## config.mk

```make
export PLATFORM = ihp-sg13g2
export DESIGN_NAME = uart_fifo_ctrl
export DESIGN_NICKNAME = d
export VERILOG_FILES = /design/src/rtl/uart_fifo_pkg.sv /design/src/rtl/uart_fifo_mem.sv /design/src/rtl/uart_fifo_ctrl.sv
export SDC_FILE = /design/constraint.sdc
export NUM_CORES = 1
export LEC_CHECK = 0
export BUFFER_PORTS_ARGS = -buffer_cell sg13g2_buf_4
export CORE_MARGIN = 20
export CORE_UTILIZATION = 65
export CTS_BUF_LIST = sg13g2_buf_16
export CTS_CLUSTER_DIAMETER = 150
export DETAILED_ROUTE_END_ITERATION = 7
export GPL_TIMING_DRIVEN = 1
export PLACE_DENSITY = 0.87
export SLEW_MARGIN = 30
export SYNTH_ARGS = -nofsm -noshare
export SYNTH_HDL_FRONTEND = slang
export SYNTH_SLANG_ARGS = --single-unit
export TNS_END_PERCENT = 1
```

## constraint.sdc

```tcl
create_clock -name clock -period 2.5 [get_ports clock]
set_input_delay 0.125 -clock clock [delete_from_list [all_inputs] [get_ports clock]]
set_output_delay 0.125 -clock clock [all_outputs]
set_load 0.005 [all_outputs]
```

## src/rtl/uart_fifo_pkg.sv

```systemverilog
// Shared constants and helpers for the parametrised UART FIFO.
package uart_fifo_pkg;

  localparam int OVW_DROP   = 0;
  localparam int OVW_OLDEST = 1;

  function automatic int level_width(input int addr_bits);
    return addr_bits + 1;
  endfunction

  function automatic logic [15:0] sat_inc16(input logic [15:0] value);
    if (value == 16'hFFFF) begin
      return value;
    end else begin
      return value + 16'd1;
    end
  endfunction

endpackage

```

## src/rtl/uart_fifo_mem.sv

```systemverilog
// DEPTH x DATA_WIDTH storage: synchronous write port, asynchronous read port.
module uart_fifo_mem #(
  parameter int DATA_WIDTH = 8,
  parameter int ADDR_BITS  = 4
) (
  input  logic                  clock,
  input  logic                  we_i,
  input  logic [ADDR_BITS-1:0]  waddr_i,
  input  logic [DATA_WIDTH-1:0] wdata_i,
  input  logic [ADDR_BITS-1:0]  raddr_i,
  output logic [DATA_WIDTH-1:0] rdata_o
);

  localparam int DEPTH = 1 << ADDR_BITS;

  logic [DATA_WIDTH-1:0] mem_q [DEPTH];

  // Write port; contents are intentionally not reset.
  always_ff @(posedge clock) begin
    if (we_i) begin
      mem_q[waddr_i] <= wdata_i;
    end
  end

  assign rdata_o = mem_q[raddr_i];

endmodule

```

## src/rtl/uart_fifo_ctrl.sv

```systemverilog
// Show-ahead synchronous FIFO with thresholds, occupancy and overflow/underflow pulses.
// Define FIFO_STATS_EN to add drop_count and peak_level statistics outputs.
module uart_fifo_ctrl
  import uart_fifo_pkg::*;
#(
  parameter int DATA_WIDTH    = 8,
  parameter int ADDR_BITS     = 4,
  parameter int AFULL_THRESH  = 14,
  parameter int AEMPTY_THRESH = 2,
  parameter int OVERWRITE     = 1
) (
  input  logic                  clock,
  input  logic                  reset,
  input  logic                  write_flag,
  input  logic [DATA_WIDTH-1:0] data_in,
  input  logic                  read_next,
  output logic [DATA_WIDTH-1:0] data_out,
  output logic                  empty_flag,
  output logic                  full_flag,
  output logic                  almost_empty,
  output logic                  almost_full,
  output logic [ADDR_BITS:0]    level,
  output logic                  overflow,
  output logic                  underflow
`ifdef FIFO_STATS_EN
  ,
  output logic [15:0]           drop_count,
  output logic [ADDR_BITS:0]    peak_level
`endif
);

  localparam int LW = level_width(ADDR_BITS);
  localparam logic [LW-1:0] DEPTH_L = LW'(1 << ADDR_BITS);

  logic [ADDR_BITS-1:0] wr_ptr_q, wr_ptr_d;
  logic [ADDR_BITS-1:0] rd_ptr_q, rd_ptr_d;
  logic [LW-1:0]        level_q, level_d;
  logic                 overflow_q, overflow_d;
  logic                 underflow_q, underflow_d;
  logic                 do_write_s, do_pop_s, rd_ok_s, mem_we_s;

  assign empty_flag   = (level_q == LW'(0));
  assign full_flag    = (level_q == DEPTH_L);
  assign almost_empty = (level_q <= LW'(AEMPTY_THRESH));
  assign almost_full  = (level_q >= LW'(AFULL_THRESH));
  assign level        = level_q;
  assign overflow     = overflow_q;
  assign underflow    = underflow_q;

  // Decide store/pop per edge; overwrite-oldest turns a full write into store plus pop.
  always_comb begin
    rd_ok_s    = read_next && !empty_flag;
    do_write_s = 1'b0;
    do_pop_s   = rd_ok_s;
    if (write_flag) begin
      if (!full_flag || read_next) begin
        do_write_s = 1'b1;
      end else if (OVERWRITE == OVW_OLDEST) begin
        do_write_s = 1'b1;
        do_pop_s   = 1'b1;
      end else begin
        do_write_s = 1'b0;
      end
    end else begin
      do_write_s = 1'b0;
    end

    case ({do_write_s, do_pop_s})
      2'b10:   level_d = level_q + LW'(1);
      2'b01:   level_d = level_q - LW'(1);
      default: level_d = level_q;
    endcase

    if (do_write_s) begin
      wr_ptr_d = wr_ptr_q + ADDR_BITS'(1);
    end else begin
      wr_ptr_d = wr_ptr_q;
    end
    if (do_pop_s) begin
      rd_ptr_d = rd_ptr_q + ADDR_BITS'(1);
    end else begin
      rd_ptr_d = rd_ptr_q;
    end

    overflow_d  = write_flag && full_flag && !read_next;
    underflow_d = read_next && empty_flag;
  end

  // State registers with synchronous reset.
  always_ff @(posedge clock) begin
    if (reset) begin
      wr_ptr_q    <= ADDR_BITS'(0);
      rd_ptr_q    <= ADDR_BITS'(0);
      level_q     <= LW'(0);
      overflow_q  <= 1'b0;
      underflow_q <= 1'b0;
    end else begin
      wr_ptr_q    <= wr_ptr_d;
      rd_ptr_q    <= rd_ptr_d;
      level_q     <= level_d;
      overflow_q  <= overflow_d;
      underflow_q <= underflow_d;
    end
  end

  assign mem_we_s = do_write_s && !reset;

  uart_fifo_mem #(
    .DATA_WIDTH (DATA_WIDTH),
    .ADDR_BITS  (ADDR_BITS)
  ) u_mem (
    .clock   (clock),
    .we_i    (mem_we_s),
    .waddr_i (wr_ptr_q),
    .wdata_i (data_in),
    .raddr_i (rd_ptr_q),
    .rdata_o (data_out)
  );

`ifdef FIFO_STATS_EN
  logic [15:0]   drop_count_q, drop_count_d;
  logic [LW-1:0] peak_level_q, peak_level_d;

  // Saturating drop counter and high-water mark of occupancy.
  always_comb begin
    if (overflow_d) begin
      drop_count_d = sat_inc16(drop_count_q);
    end else begin
      drop_count_d = drop_count_q;
    end
    if (level_d > peak_level_q) begin
      peak_level_d = level_d;
    end else begin
      peak_level_d = peak_level_q;
    end
  end

  // Statistics registers.
  always_ff @(posedge clock) begin
    if (reset) begin
      drop_count_q <= 16'd0;
      peak_level_q <= LW'(0);
    end else begin
      drop_count_q <= drop_count_d;
      peak_level_q <= peak_level_d;
    end
  end

  assign drop_count = drop_count_q;
  assign peak_level = peak_level_q;
`endif

endmodule

```

== Word-level counts from Yosys, hierarchy flattened ==
Memories as Yosys holds them, arrays and structs flattened. A register that Yosys moved wholly into a read port is not among the register bits.
Index checks and enable logic that the tools add are counted.

* Register bits after elaboration: 15
* Bits in latches: 0
* Memory bits (writable): 128
* ROM bits: 0
* Output and inout port bits: 19
* Memories kept: 1

{| class="wikitable"
|+ Memories
! memory !! depth !! bits a word !! read ports !! clocked after memory_dff !! write ports !! line !! RTL
|-
| u_mem.mem_q || 16 || 8 || 1 || 1 || 1 || uart_fifo_mem.sv:16 || <nowiki>logic [DATA_WIDTH-1:0] mem_q [DEPTH];</nowiki>
|}

* Add/sub/neg operators: 4
* Multiply operators: 0
* Div/mod/pow operators: 0
* $lt $le $gt $ge: 2
* Eq/ne operators: 3
* Shift operators: 0
* Mux-type cells: 8
* Bitwise logic cells: 0
* Reduce and logical (&&, ||, !) cells: 12

{| class="wikitable"
|+ Operator list
! cell !! number
|-
| $pmux 5 s2 || 1
|-
| $add 4x1->4 const B || 2
|-
| $mux 4 || 2
|-
| $add 5x1->5 const B || 1
|-
| $eq 5x5->1 const B || 1
|-
| $ge 5x4->1 const B || 1
|-
| $le 5x2->1 const B || 1
|-
| $logic_and 1x1->1 || 5
|-
| $logic_not 5->1 || 1
|-
| $mux 1 || 5
|-
| $sub 5x1->5 const B || 1
|-
| $logic_not 1->1 || 4
|-
| $eq 2x1->1 const B || 1
|-
| $eq 2x2->1 const B || 1
|-
| $reduce_bool 2->1 || 1
|-
| $logic_or 1x1->1 || 1
|}

== Depth between registers and ports, before layout ==
Gate-level depths: netlist of run 1.

* Word-level depth: 7
* Depth in mapped cells: 6
* Depth with buffers taken out: 5

== Modules after synthesis ==
From an unflattened synthesis of run 1, not the netlist that was laid out.

* Cell total of the unflattened synthesis: 485
* Area total of the unflattened synthesis: 12549.5 um2

{| class="wikitable"
|+ By module, submodules not included
! module !! times used !! cells an instance !! area each (um2)
|-
| uart_fifo_mem || 1 || 386 || 10922.1
|-
| uart_fifo_ctrl || 1 || 99 || 1627.4
|}

== Worst setup path before layout of run 1 ==
Ideal clock, no wire load.

* Path kind: register -> register
* From: reg level_q[1] (netlist: level[1])
* To: reg (tool-made name)
* Setup time: 0.123 ns
* Arrival: 0.995 ns
* Required time: 2.377 ns
* Setup slack: 1.382 ns
* Cell stages (with the launch flop): 6
* Buffers on the path: 1
* Cells stage by stage: dfrbpq_1 > buf_8 > nor4_2 > a21oi_2 > nor4_2 > mux2_1

{| class="wikitable"
|+ RTL lines
! item !! line !! RTL
|-
| start: declaration || uart_fifo_ctrl.sv:37 || <nowiki>logic [LW-1:0] level_q, level_d;</nowiki>
|-
| start signal: assignment || uart_fifo_ctrl.sv:100 || <nowiki>level_q <= level_d;</nowiki>
|}

==> results of run 1 <==
[state kept, by name, indices dropped and copies added, names as in the netlist, named ones only]
register and cells:
rd_ptr_q 4, overflow 1, underflow 1, level 5
u_mem.mem_q 128, wr_ptr_q 4
[Yosys cell counts (2+ instances only)]
master	n
nor4_2	2
buf_2	18
inv_1	8
a22oi_1	17
mux2_1	134
and2_1	2
or2_1	3
nand3_1	5
a21oi_1	7
nor3_1	7
mux4_1	32
buf_4	2
buf_1	31
and3_1	2
nand2_1	21
nand2b_1	7
nor2b_1	10
o21ai_1	2
dfrbpq_1	147
nand4_1	2
nor2_1	20
xor2_1	3
[per-stage QoR]
step | power (W) | setup WS [ns]
2_1_floorplan | 0.00381 | 1.38
6_report | 0.00785 | 0.659
3_3_place_gp | 0.00395 | 0.998
4_1_cts | 0.00784 | 0.629
5_1_grt | 0.00801 | 0.534
3_5_place_dp | 0.00397 | 1.00
[cell families after synthesis]
kind of cell    after synthesis  synth area share (%)
mux                         167                  29.4
flops                       147                  57.7
simple gates                 86                  6.14
buf+inv                      62                  4.06
compound gates               27                  2.25
xor+xnor                      3                 0.349
other cells                   1                0.0582
[final timing paths]
kind | to | cells past startpoint | startpoint
max | data_out[4] | 6 | flip-flop
min | u_mem.mem_q[2][3] | 2 | data_in[3]
max reg2reg | u_mem.mem_q[7][7] | 4 | wr_ptr_q[1]
min reg2reg | u_mem.mem_q[2][7] | 1 | u_mem.mem_q[2][7]
[metal layers]
metal   share of wire (%)  GRT usage (%)  wire length [um]  up-vias
Metal1                  -              -                 -     2199
Metal2                 55           29.7             13700     2307
Metal3                 40           15.0              9940      200
Metal4                5.5          0.573              1380        2
Metal5              0.012              0                 3        -
[report_power, final]
part / switching (W) / internal, W
sequential: 0.0000719 / 0.00339
clock: 0.00102 / 0.00285
combinational: 0.000226 / 0.000292
[worst max-delay path, stage by stage, from the launching register on]
cell and delay [ns]:
dfrbpq_1 0.34, buf_1 0.28, buf_1 0.28, mux4_1 0.20
a22oi_1 0.10, nand2_1 0.12, buf_4 0.11
[cell usage in the layout (no fill, tap or decap), types with 3 or more instances in the layout]
cell type | netlist | final
nand3_1 | 5 | 5
xor2_1 | 3 | 3
inv_1 | 8 | 21
nor2_1 | 20 | 20
a22oi_1 | 17 | 17
buf_4 | 2 | 30
or2_1 | 3 | 3
buf_16 | 0 | 49
nand2_1 | 21 | 21
nor3_1 | 7 | 7
mux2_1 | 134 | 134
mux4_1 | 32 | 32
dfrbpq_1 | 147 | 147
a21oi_1 | 7 | 7
buf_1 | 31 | 31
nor2b_1 | 10 | 10
tiehi | 1 | 147
nand2b_1 | 7 | 7
[layout make-up]
type	instances	area (um^2)
clock buffers	49	2220
clock inverters	13	70.8
fillers	426	2230
inverters	9	50.8
multi-input cells	283	4760
flip-flops and latches	147	7200
tie cells	147	1070
repair buffers	63	686
[timing repair]
item	in CTS	in global routing
endpoints found under the hold margin	2	0
resized for setup	0	0
hold buffers	1	0
setup endpoints to repair	0	0
==> summary.txt, run 1 <==
Run status
  – Failing checks: fanout limit
  – Status: finished, violations left

Global routing
  – Total Routing Usage GR: between 10 and 15%
  – Initial antenna violation count: 0
  – First-pass GRT wire length: about 38000 um
  – Largest net degree at the start of global routing: 17
  – GR Overflow Total: 0
  – Vias in the first global route: around 5000

Timing
  – Final setup fails: 0
  – Final hold vios: 0
  – Fmax: approximately 540 MHz
  – Max-fanout violation count: 1
  – Actual slew at the worst max-slew pin: approximately 0.74 ns
  – Setup TNS: 0 ns
  – Min Tclk post-route: 1.84 ns
  – Max-slew headroom: between 70% and 80%
  – Period utilisation layout: about 74%
  – RSZ-0062 raised after global routing: false
  – Max Slew Vio Count: 0
  – Min Hold Slack: around 0.053 ns
  – Worst clock skew: between 0.005 and 0.006 ns

Floorplanning
  – Core Rows: 35
  – Die area: 0.0319 mm^2
  – Die span in y: around 180 um
  – Core area: around 0.018 mm^2
  – Initial Util: 68.2%
  – N_taps: 0
  – DIE WIDTH: ~180 um
  – I/O pin total: 31

Worst setup path
  – Flop2flop setup slack: 0.86 ns
  – Crit path required time: about 2.4 ns
  – WS Path Type: flip-flop to primary output
  – Crit Path Max Fanout: 8
  – CP Capture Type: primary output
  – Data arrival, critical path: 1.72 ns
  – CP Launch Type: flip-flop

Clock tree
  – CTS Buf Count: 49
  – CTS sink cnt: approximately 150
  – CTS tree: done
  – Worst skew pair latency: roughly 0.28 ns
  – Max clock buf depth: 3
  – Clk Tree Root Cell: buf_16
  – CTS HTree Levels: 5
  – Clk slew on worst S/H paths: around 0.020 ns
  – Post-CTS setup buffers: 0

Logic synthesis
  – Synth area leader: dfrbpq_1
  – Netlist cell types: 33
  – Mapped Area: approximately 0.012 mm^2
  – Synthesis Warnings: 1
  – Mapped Cells: approximately 490
  – Top post-synthesis cells by area: dfrbpq_1 (58%), mux2_1 (19%), mux4_1 (9.8%), buf_1 (1.8%), a22oi_1 (1.5%)
  – Seq cells post-synth: 147
  – Seq/Total Area, Yosys: 57.7%
  – Synthesized area per cell: 25.3 um^2
  – Yosys top cell area share: 57.7%
  – Main flop type after synthesis: dfrbpq_1

Route
  – First DRT Iteration DRCs: 256
  – Final WL: 25000 um
  – Post-DRT Antenna Nets: 0
  – Initial DRT Pass Iterations: 5
  – Vias per cell: 6.62
  – Via count: 4708
  – WL per Instance: approximately 35 um
  – DRC Markers: 0

Layout
  – Fraction of layout cells with a size suffix above 1: roughly 12%
  – Layout Nets: 712
  – Final instance area: 0.0161 mm^2
  – Synthesis-to-finish area growth: 28.7%
  – Util after Layout: 87.8%
  – N_diodes: 0
  – Finished Layout Cells: 711

Placed design
  – Final HPWL DP: roughly 14000 um
  – Dpl cells: 648
  – GP Congestion: 0.475
  – Area after DPL: roughly 0.014 mm^2
  – I/O Buffers: 30

Run
  – Max-cap violations: 0

Pwr
  – Worst vdd ir: about 4600 uV
  – Leak pwr: about 310 nW
  – Pwr dens: roughly 500 mW/mm^2

Worst hold path
  – Min-delay worst type: primary input to flip-flop
Note: power is estimated with default switching activity, not from simulation.
==> inputs of run 2 (changes only) <==
--- a/config.mk
+++ b/config.mk
@@ -5,14 +5,15 @@
 export SDC_FILE = /design/constraint.sdc
 export NUM_CORES = 1
 export LEC_CHECK = 0
+export ABC_AREA = 1
 export BUFFER_PORTS_ARGS = -buffer_cell sg13g2_buf_4
 export CORE_MARGIN = 20
-export CORE_UTILIZATION = 65
+export CORE_UTILIZATION = 61
 export CTS_BUF_LIST = sg13g2_buf_16
 export CTS_CLUSTER_DIAMETER = 150
 export DETAILED_ROUTE_END_ITERATION = 7
 export GPL_TIMING_DRIVEN = 1
-export PLACE_DENSITY = 0.87
+export PLACE_DENSITY = 0.82
 export SLEW_MARGIN = 30
 export SYNTH_ARGS = -nofsm -noshare
 export SYNTH_HDL_FRONTEND = slang
==> constraint.sdc (replaced) <==
create_clock -name clock -period 1.93 [get_ports clock]
set_input_delay 0.0965 -clock clock [delete_from_list [all_inputs] [get_ports clock]]
set_output_delay 0.0965 -clock clock [all_outputs]
set_load 0.005 [all_outputs]
==> summary.txt, run 2 <==
Run status
  – Status: finished, violations left
  – Failing checks: fanout limit

Floorplanning
  – DIE WIDTH: approximately 190 um
  – Die area: 0.0346 mm^2
  – N_taps: 0
  – Core Rows: 37
  – Core area: between 0.02 and 0.025 mm^2
  – I/O pin total: 31
  – Die span in y: ~190 um
  – Initial Util: a little under two thirds

Worst setup path
  – Data arrival, critical path: around 1.6 ns
  – Max incr delay on CP: about 0.2 ns
  – Slowest cell on crit path: buf_1
  – CP Capture Type: primary output
  – Crit Path Max Fanout: 8
  – Crit path required time: 1.83 ns
  – Crit path cell chain: inv_1, buf_1, buf_1, a21oi_1, o21ai_1, nand3_1, nand3_1, nand2_1, buf_4
  – CP Launch Type: flip-flop
  – WS Path Type: flip-flop to primary output

Logic synthesis
  – Top post-synthesis cells by area: dfrbpq_1 (55%), o21ai_1 (13%), nand2_1 (8.2%), nand3_1 (4.9%), a21oi_1 (4.1%)
  – Netlist cell types: 27
  – Seq cells post-synth: about 150
  – Main flop type after synthesis: dfrbpq_1
  – Most instantiated library cell after synthesis: o21ai_1
  – Yosys top cell area share: between 50% and 60%
  – Seq/Total Area, Yosys: around 55%
  – Commonest cells post-synth: o21ai_1 (186), nand2_1 (148), dfrbpq_1 (147), inv_1 (79), nand3_1 (70)
  – Synthesis Warnings: 1
  – Mapped Cells: 835
  – Mapped Area: approximately 0.013 mm^2
  – Synthesized area per cell: between 15 and 20 um^2
  – Synth area leader: dfrbpq_1

Timing
  – Max-slew headroom: ~85%
  – Worst Slack Setup Final: approximately 0.2 ns
  – Actual slew at the worst max-slew pin: 0.373 ns
  – Fmax: 579 MHz
  – Min Tclk post-route: ~1.7 ns
  – Max-fanout violation count: 1
  – Min Hold Slack: a little over 0.03 ns
  – Final hold vios: 0
  – Period utilisation layout: roughly nine tenths
  – Max Slew Vio Count: 0
  – Setup TNS: 0 ns
  – Final setup fails: 0
  – Worst clock skew: slightly below 0.006 ns
  – RSZ-0062 raised after global routing: false

Clock tree
  – Clk Tree Root Cell: buf_16
  – CTS HTree Levels: 5
  – Worst skew pair latency: 0.28 ns
  – Max clock buf depth: 3
  – CTS sink cnt: approximately 150
  – CTS Buf Count: 49
  – Clk slew on worst S/H paths: around 0.02 ns
  – CTS tree: done
  – Post-CTS setup buffers: 0

Layout
  – Layout Nets: 1101
  – N_diodes: 0
  – Util after Layout: 82.5%
  – Synthesis-to-finish area growth: 29.4%
  – Most common cell after layout, fill and taps aside: o21ai_1
  – Max reg flops: approximately 130
  – Fillers: 719
  – Fraction of layout cells with a size suffix above 1: between 10% and 20%
  – Most frequent cells in the layout: o21ai_1 (186), nand2_1 (148), dfrbpq_1 (147), tiehi (147), inv_1 (92)
  – Largest Register: u_mem.mem_q

Global routing
  – Vias in the first global route: 6257
  – Total Routing Usage GR: a little over a tenth
  – Largest net degree at the start of global routing: 17
  – Initial antenna violation count: 0
  – GR Overflow Total: 0
  – First-pass GRT wire length: 41800 um

Worst hold path
  – Min-delay worst type: primary input to flip-flop

Route
  – Vias per cell: approximately 6
  – Metal3 WL: ~11000 um
  – Metal4 wire len: approximately 1800 um
  – Top sig layer: Metal5
  – WL per Instance: about 24 um
  – Initial DRT Pass Iterations: 5
  – DRC Markers: 0
  – Post-DRT Antenna Nets: 0
  – Via count: approximately 6400
  – Final WL: around 27000 um
  – First DRT Iteration DRCs: ~480
  – Metal2 wire length: ~13000 um

Placed design
  – Pre-CTS WS: between 0.5 and 0.6 ns
  – GP Congestion: roughly 0.47
  – Final HPWL DP: around 18000 um
  – I/O Buffers: 30

Pwr
  – Worst vdd ir: roughly 14000 uV
  – Leak pwr: roughly 370 nW
  – Pwr dens: between 600 and 700 mW/mm^2
  – Final Power: around 0.010 W

Run
  – Max-cap violations: 0
run 2: changes by cell type after synthesis, moves of 15 or more:
cell and change:
a21oi_1 +52, nand3_1 +65, inv_1 +71, a22oi_1 -16, nand2b_1 +15, mux4_1 -32
o21ai_1 +184, mux2_1 -134, nand2_1 +127
run 2: cells by family (layout without fill, tap and decap cells):
kind of cell	count (synthesis)	count (layout)	share of synthesized area, %
AO/OA/AOI/OAI	246	246	17.2
XOR/XNOR	2	2	0.223
buffers and inverters	143	262	8.26
flip-flops	147	147	55.3
other	1	147	0.0557
AND/OR/NAND/NOR	296	296	19.0
run 2: power by group:
group | internal [W] | total [W] | switching (W)
combinational | 0.000336 | 0.000852 | 0.000516
clock | 0.00369 | 0.00498 | 0.00128
sequential | 0.00442 | 0.00452 | 0.0000982
total | 0.00845 | 0.0103 | 0.00190
run 2: layer usage:
metal	vias up	GRT usage (%)
Metal2	2859	26.8
Metal5	-	0
Metal1	3258	-
Metal4	4	0.862
Metal3	287	16.1
run 2: critical path, delay by kind of cell (launching register included):
| family | cells | cell delay [ns] |
|---|---|---|
| AOI/OAI and AO/OA | 2 | 0.17 |
| buffers and inverters | 4 | 0.68 |
| DFF | 1 | 0.18 |
| and+or+nand+nor | 3 | 0.32 |
run 2: layout make-up:
type	count	area [um^2]	share of cell area, %
flip-flops and latches	147	7200	42.7
tie cells	147	1070	6.33
clock buffers	49	2220	13.2
multi-input cells	544	4740	28.1
inverters	82	452	2.68
clock inverters	13	70.8	0.420
repair buffers	118	1100	6.51
run 2: timing repair:
action / CTS / global route
hold endpoints to repair: 1 / 0
hold buffers: 2 / 0
resized for setup: 0 / 0
run 2: per-stage QoR:
step	cell area (um^2)	instances
2_1_floorplan	14100	981
3_3_place_gp	14500	1036
3_5_place_dp	14500	1036
4_1_cts	16800	1100
5_1_grt	16800	1100
6_report	16800	1100
run 2: final timing paths:
path                            from  slack (ns)                  to  cells after the start
setup / recovery           flip-flop        0.20         data_out[4]                      9
hold / removal            write_flag        0.03         wr_ptr_q[0]                      3
setup reg to reg         wr_ptr_q[2]        0.56   u_mem.mem_q[4][4]                      5
hold reg to reg   u_mem.mem_q[10][3]        0.29  u_mem.mem_q[10][3]                      2
==> inputs of run 3 (changes only) <==
--- a/config.mk
+++ b/config.mk
@@ -13,6 +13,7 @@
 export CTS_CLUSTER_DIAMETER = 150
 export DETAILED_ROUTE_END_ITERATION = 7
 export GPL_TIMING_DRIVEN = 1
+export MAX_ROUTING_LAYER = Metal4
 export PLACE_DENSITY = 0.82
 export SLEW_MARGIN = 30
 export SYNTH_ARGS = -nofsm -noshare
==> summary.txt, run 3 (synthesized netlist as in run 2, its figures left out) <==
Run status
  – Status: finished, violations left
  – Failing checks: fanout limit

Worst setup path
  – Crit Path Max Fanout: 8
  – Data arrival, critical path: between 1.5 and 2 ns
  – Crit path required time: 1.83 ns
  – Crit path cell chain: inv_1, buf_1, buf_1, a21oi_1, o21ai_1, nand3_1, nand3_1, nand2_1, buf_4
  – CP Capture Type: primary output
  – CP Launch Type: flip-flop
  – Flop2flop setup slack: 0.53 ns
  – Max incr delay on CP: 0.20 ns
  – WS Path Type: flip-flop to primary output
  – Slowest cell on crit path: buf_1

Route
  – First DRT Iteration DRCs: around 450
  – Metal4 wire len: 1940 um
  – Final WL: 26700 um
  – Via count: approximately 6500
  – DRC Markers: 0
  – Post-DRT Antenna Nets: 0
  – WL per Instance: approximately 24 um
  – Vias per cell: 5.86
  – Metal2 wire length: 13300 um
  – Initial DRT Pass Iterations: 5
  – Metal3 WL: between 10000 and 15000 um

Floorplanning
  – Initial Util: between 60% and 70%
  – I/O pin total: 31
  – DIE WIDTH: roughly 190 um
  – Die area: about 0.035 mm^2
  – Die span in y: 186 um
  – Core Rows: 37
  – Core area: 0.0204 mm^2
  – N_taps: 0

Clock tree
  – CTS-repair resized insts: 0
  – Clk slew on worst S/H paths: approximately 0.020 ns
  – Clk Tree Root Cell: buf_16
  – CTS tree: done
  – Max clock buf depth: 3
  – CTS Buf Count: 49
  – CTS sink cnt: roughly 150
  – Worst skew pair latency: ~0.28 ns
  – CTS HTree Levels: 5
  – Post-CTS setup buffers: 0

Layout
  – Max reg flops: between 100 and 150
  – Largest Register: u_mem.mem_q
  – Synthesis-to-finish area growth: 29.4%
  – Fraction of layout cells with a size suffix above 1: ~10%
  – N_diodes: 0
  – Layout Nets: 1101
  – Most frequent cells in the layout: o21ai_1 (186), nand2_1 (148), dfrbpq_1 (147), tiehi (147), inv_1 (92)
  – Most common cell after layout, fill and taps aside: o21ai_1

Pwr
  – Pwr dens: around 610 mW/mm^2
  – Worst vdd ir: 14200 uV
  – Final Power: ~0.010 W
  – Leak pwr: between 300 and 400 nW

Timing
  – Fmax: 580 MHz
  – Max-fanout violation count: 1
  – Max-slew headroom: around 84%
  – Worst clock skew: 0.00509 ns
  – Min Tclk post-route: about 1.7 ns
  – Worst Slack Setup Final: ~0.21 ns
  – Min Hold Slack: 0.0295 ns
  – Period utilisation layout: about nine tenths
  – Setup TNS: 0 ns
  – RSZ-0062 raised after global routing: false
  – Max Slew Vio Count: 0
  – Final setup fails: 0
  – Final hold vios: 0
  – Actual slew at the worst max-slew pin: slightly above 0.4 ns

Global routing
  – Vias in the first global route: 6282
  – GR Overflow Total: 0
  – Largest net degree at the start of global routing: 17
  – Total Routing Usage GR: between 10% and 20%
  – First-pass GRT wire length: about 42000 um
  – Initial antenna violation count: 0

Placed design
  – I/O Buffers: 30
  – GP Congestion: around 0.57
  – Final HPWL DP: between 15000 and 20000 um
  – Pre-CTS WS: ~0.56 ns

Worst hold path
  – Min-delay worst type: primary input to flip-flop

Run
  – Max-cap violations: 0
run 3: area by class of cell:
cell class | instances | area (um^2)
multi-input cells | 544 | 4740
flip-flops and latches | 147 | 7200
fillers | 719 | 3560
repair buffers | 118 | 1100
tie cells | 147 | 1070
inverters | 82 | 452
clock inverters | 13 | 70.8
clock buffers | 49 | 2220
run 3: repair_timing:
action                                  CTS  global route
endpoints found under the setup margin    0             0
hold endpoints to repair                  1             0
hold buffers                              2             0
run 3: worst max-delay path: cells and delay by family, from the launching register on:
family / cells / cell delay, ns
flip-flops: 1 / 0.18
buffers and inverters: 4 / 0.66
AO/OA/AOI/OAI: 2 / 0.17
AND/OR/NAND/NOR: 3 / 0.33
run 3: path summary, 6_finish.rpt:
path	start	end	cells past startpoint
setup / recovery	flip-flop	data_out[2]	9
hold / removal	write_flag	wr_ptr_q[0]	3
setup reg to reg	wr_ptr_q[2]	u_mem.mem_q[4][4]	5
hold reg to reg	u_mem.mem_q[14][3]	u_mem.mem_q[14][3]	2
run 3: per-layer routing:
metal | up-vias | track usage (%) | part of all wire, %
Metal1 | 3253 | - | -
Metal2 | 2895 | 26.7 | 50
Metal3 | 302 | 16.1 | 43
Metal4 | 0 | 0.901 | 7.2
Metal5 | - | - | 0
run 3: report_power, final:
part / switching, W / internal, W
clock network: 0.00129 / 0.00369
registers: 0.0000976 / 0.00442
logic: 0.000516 / 0.000336
total: 0.00190 / 0.00845
run 3: stage by stage:
step	utilization [%]	cell area, um^2	instances
final	82.5	16800	1100
after global routing	82.5	16800	1100
after CTS	82.5	16800	1100
after detailed placement	71.2	14500	1036
after global placement	71.2	14500	1036
after floorplan	-	14100	981
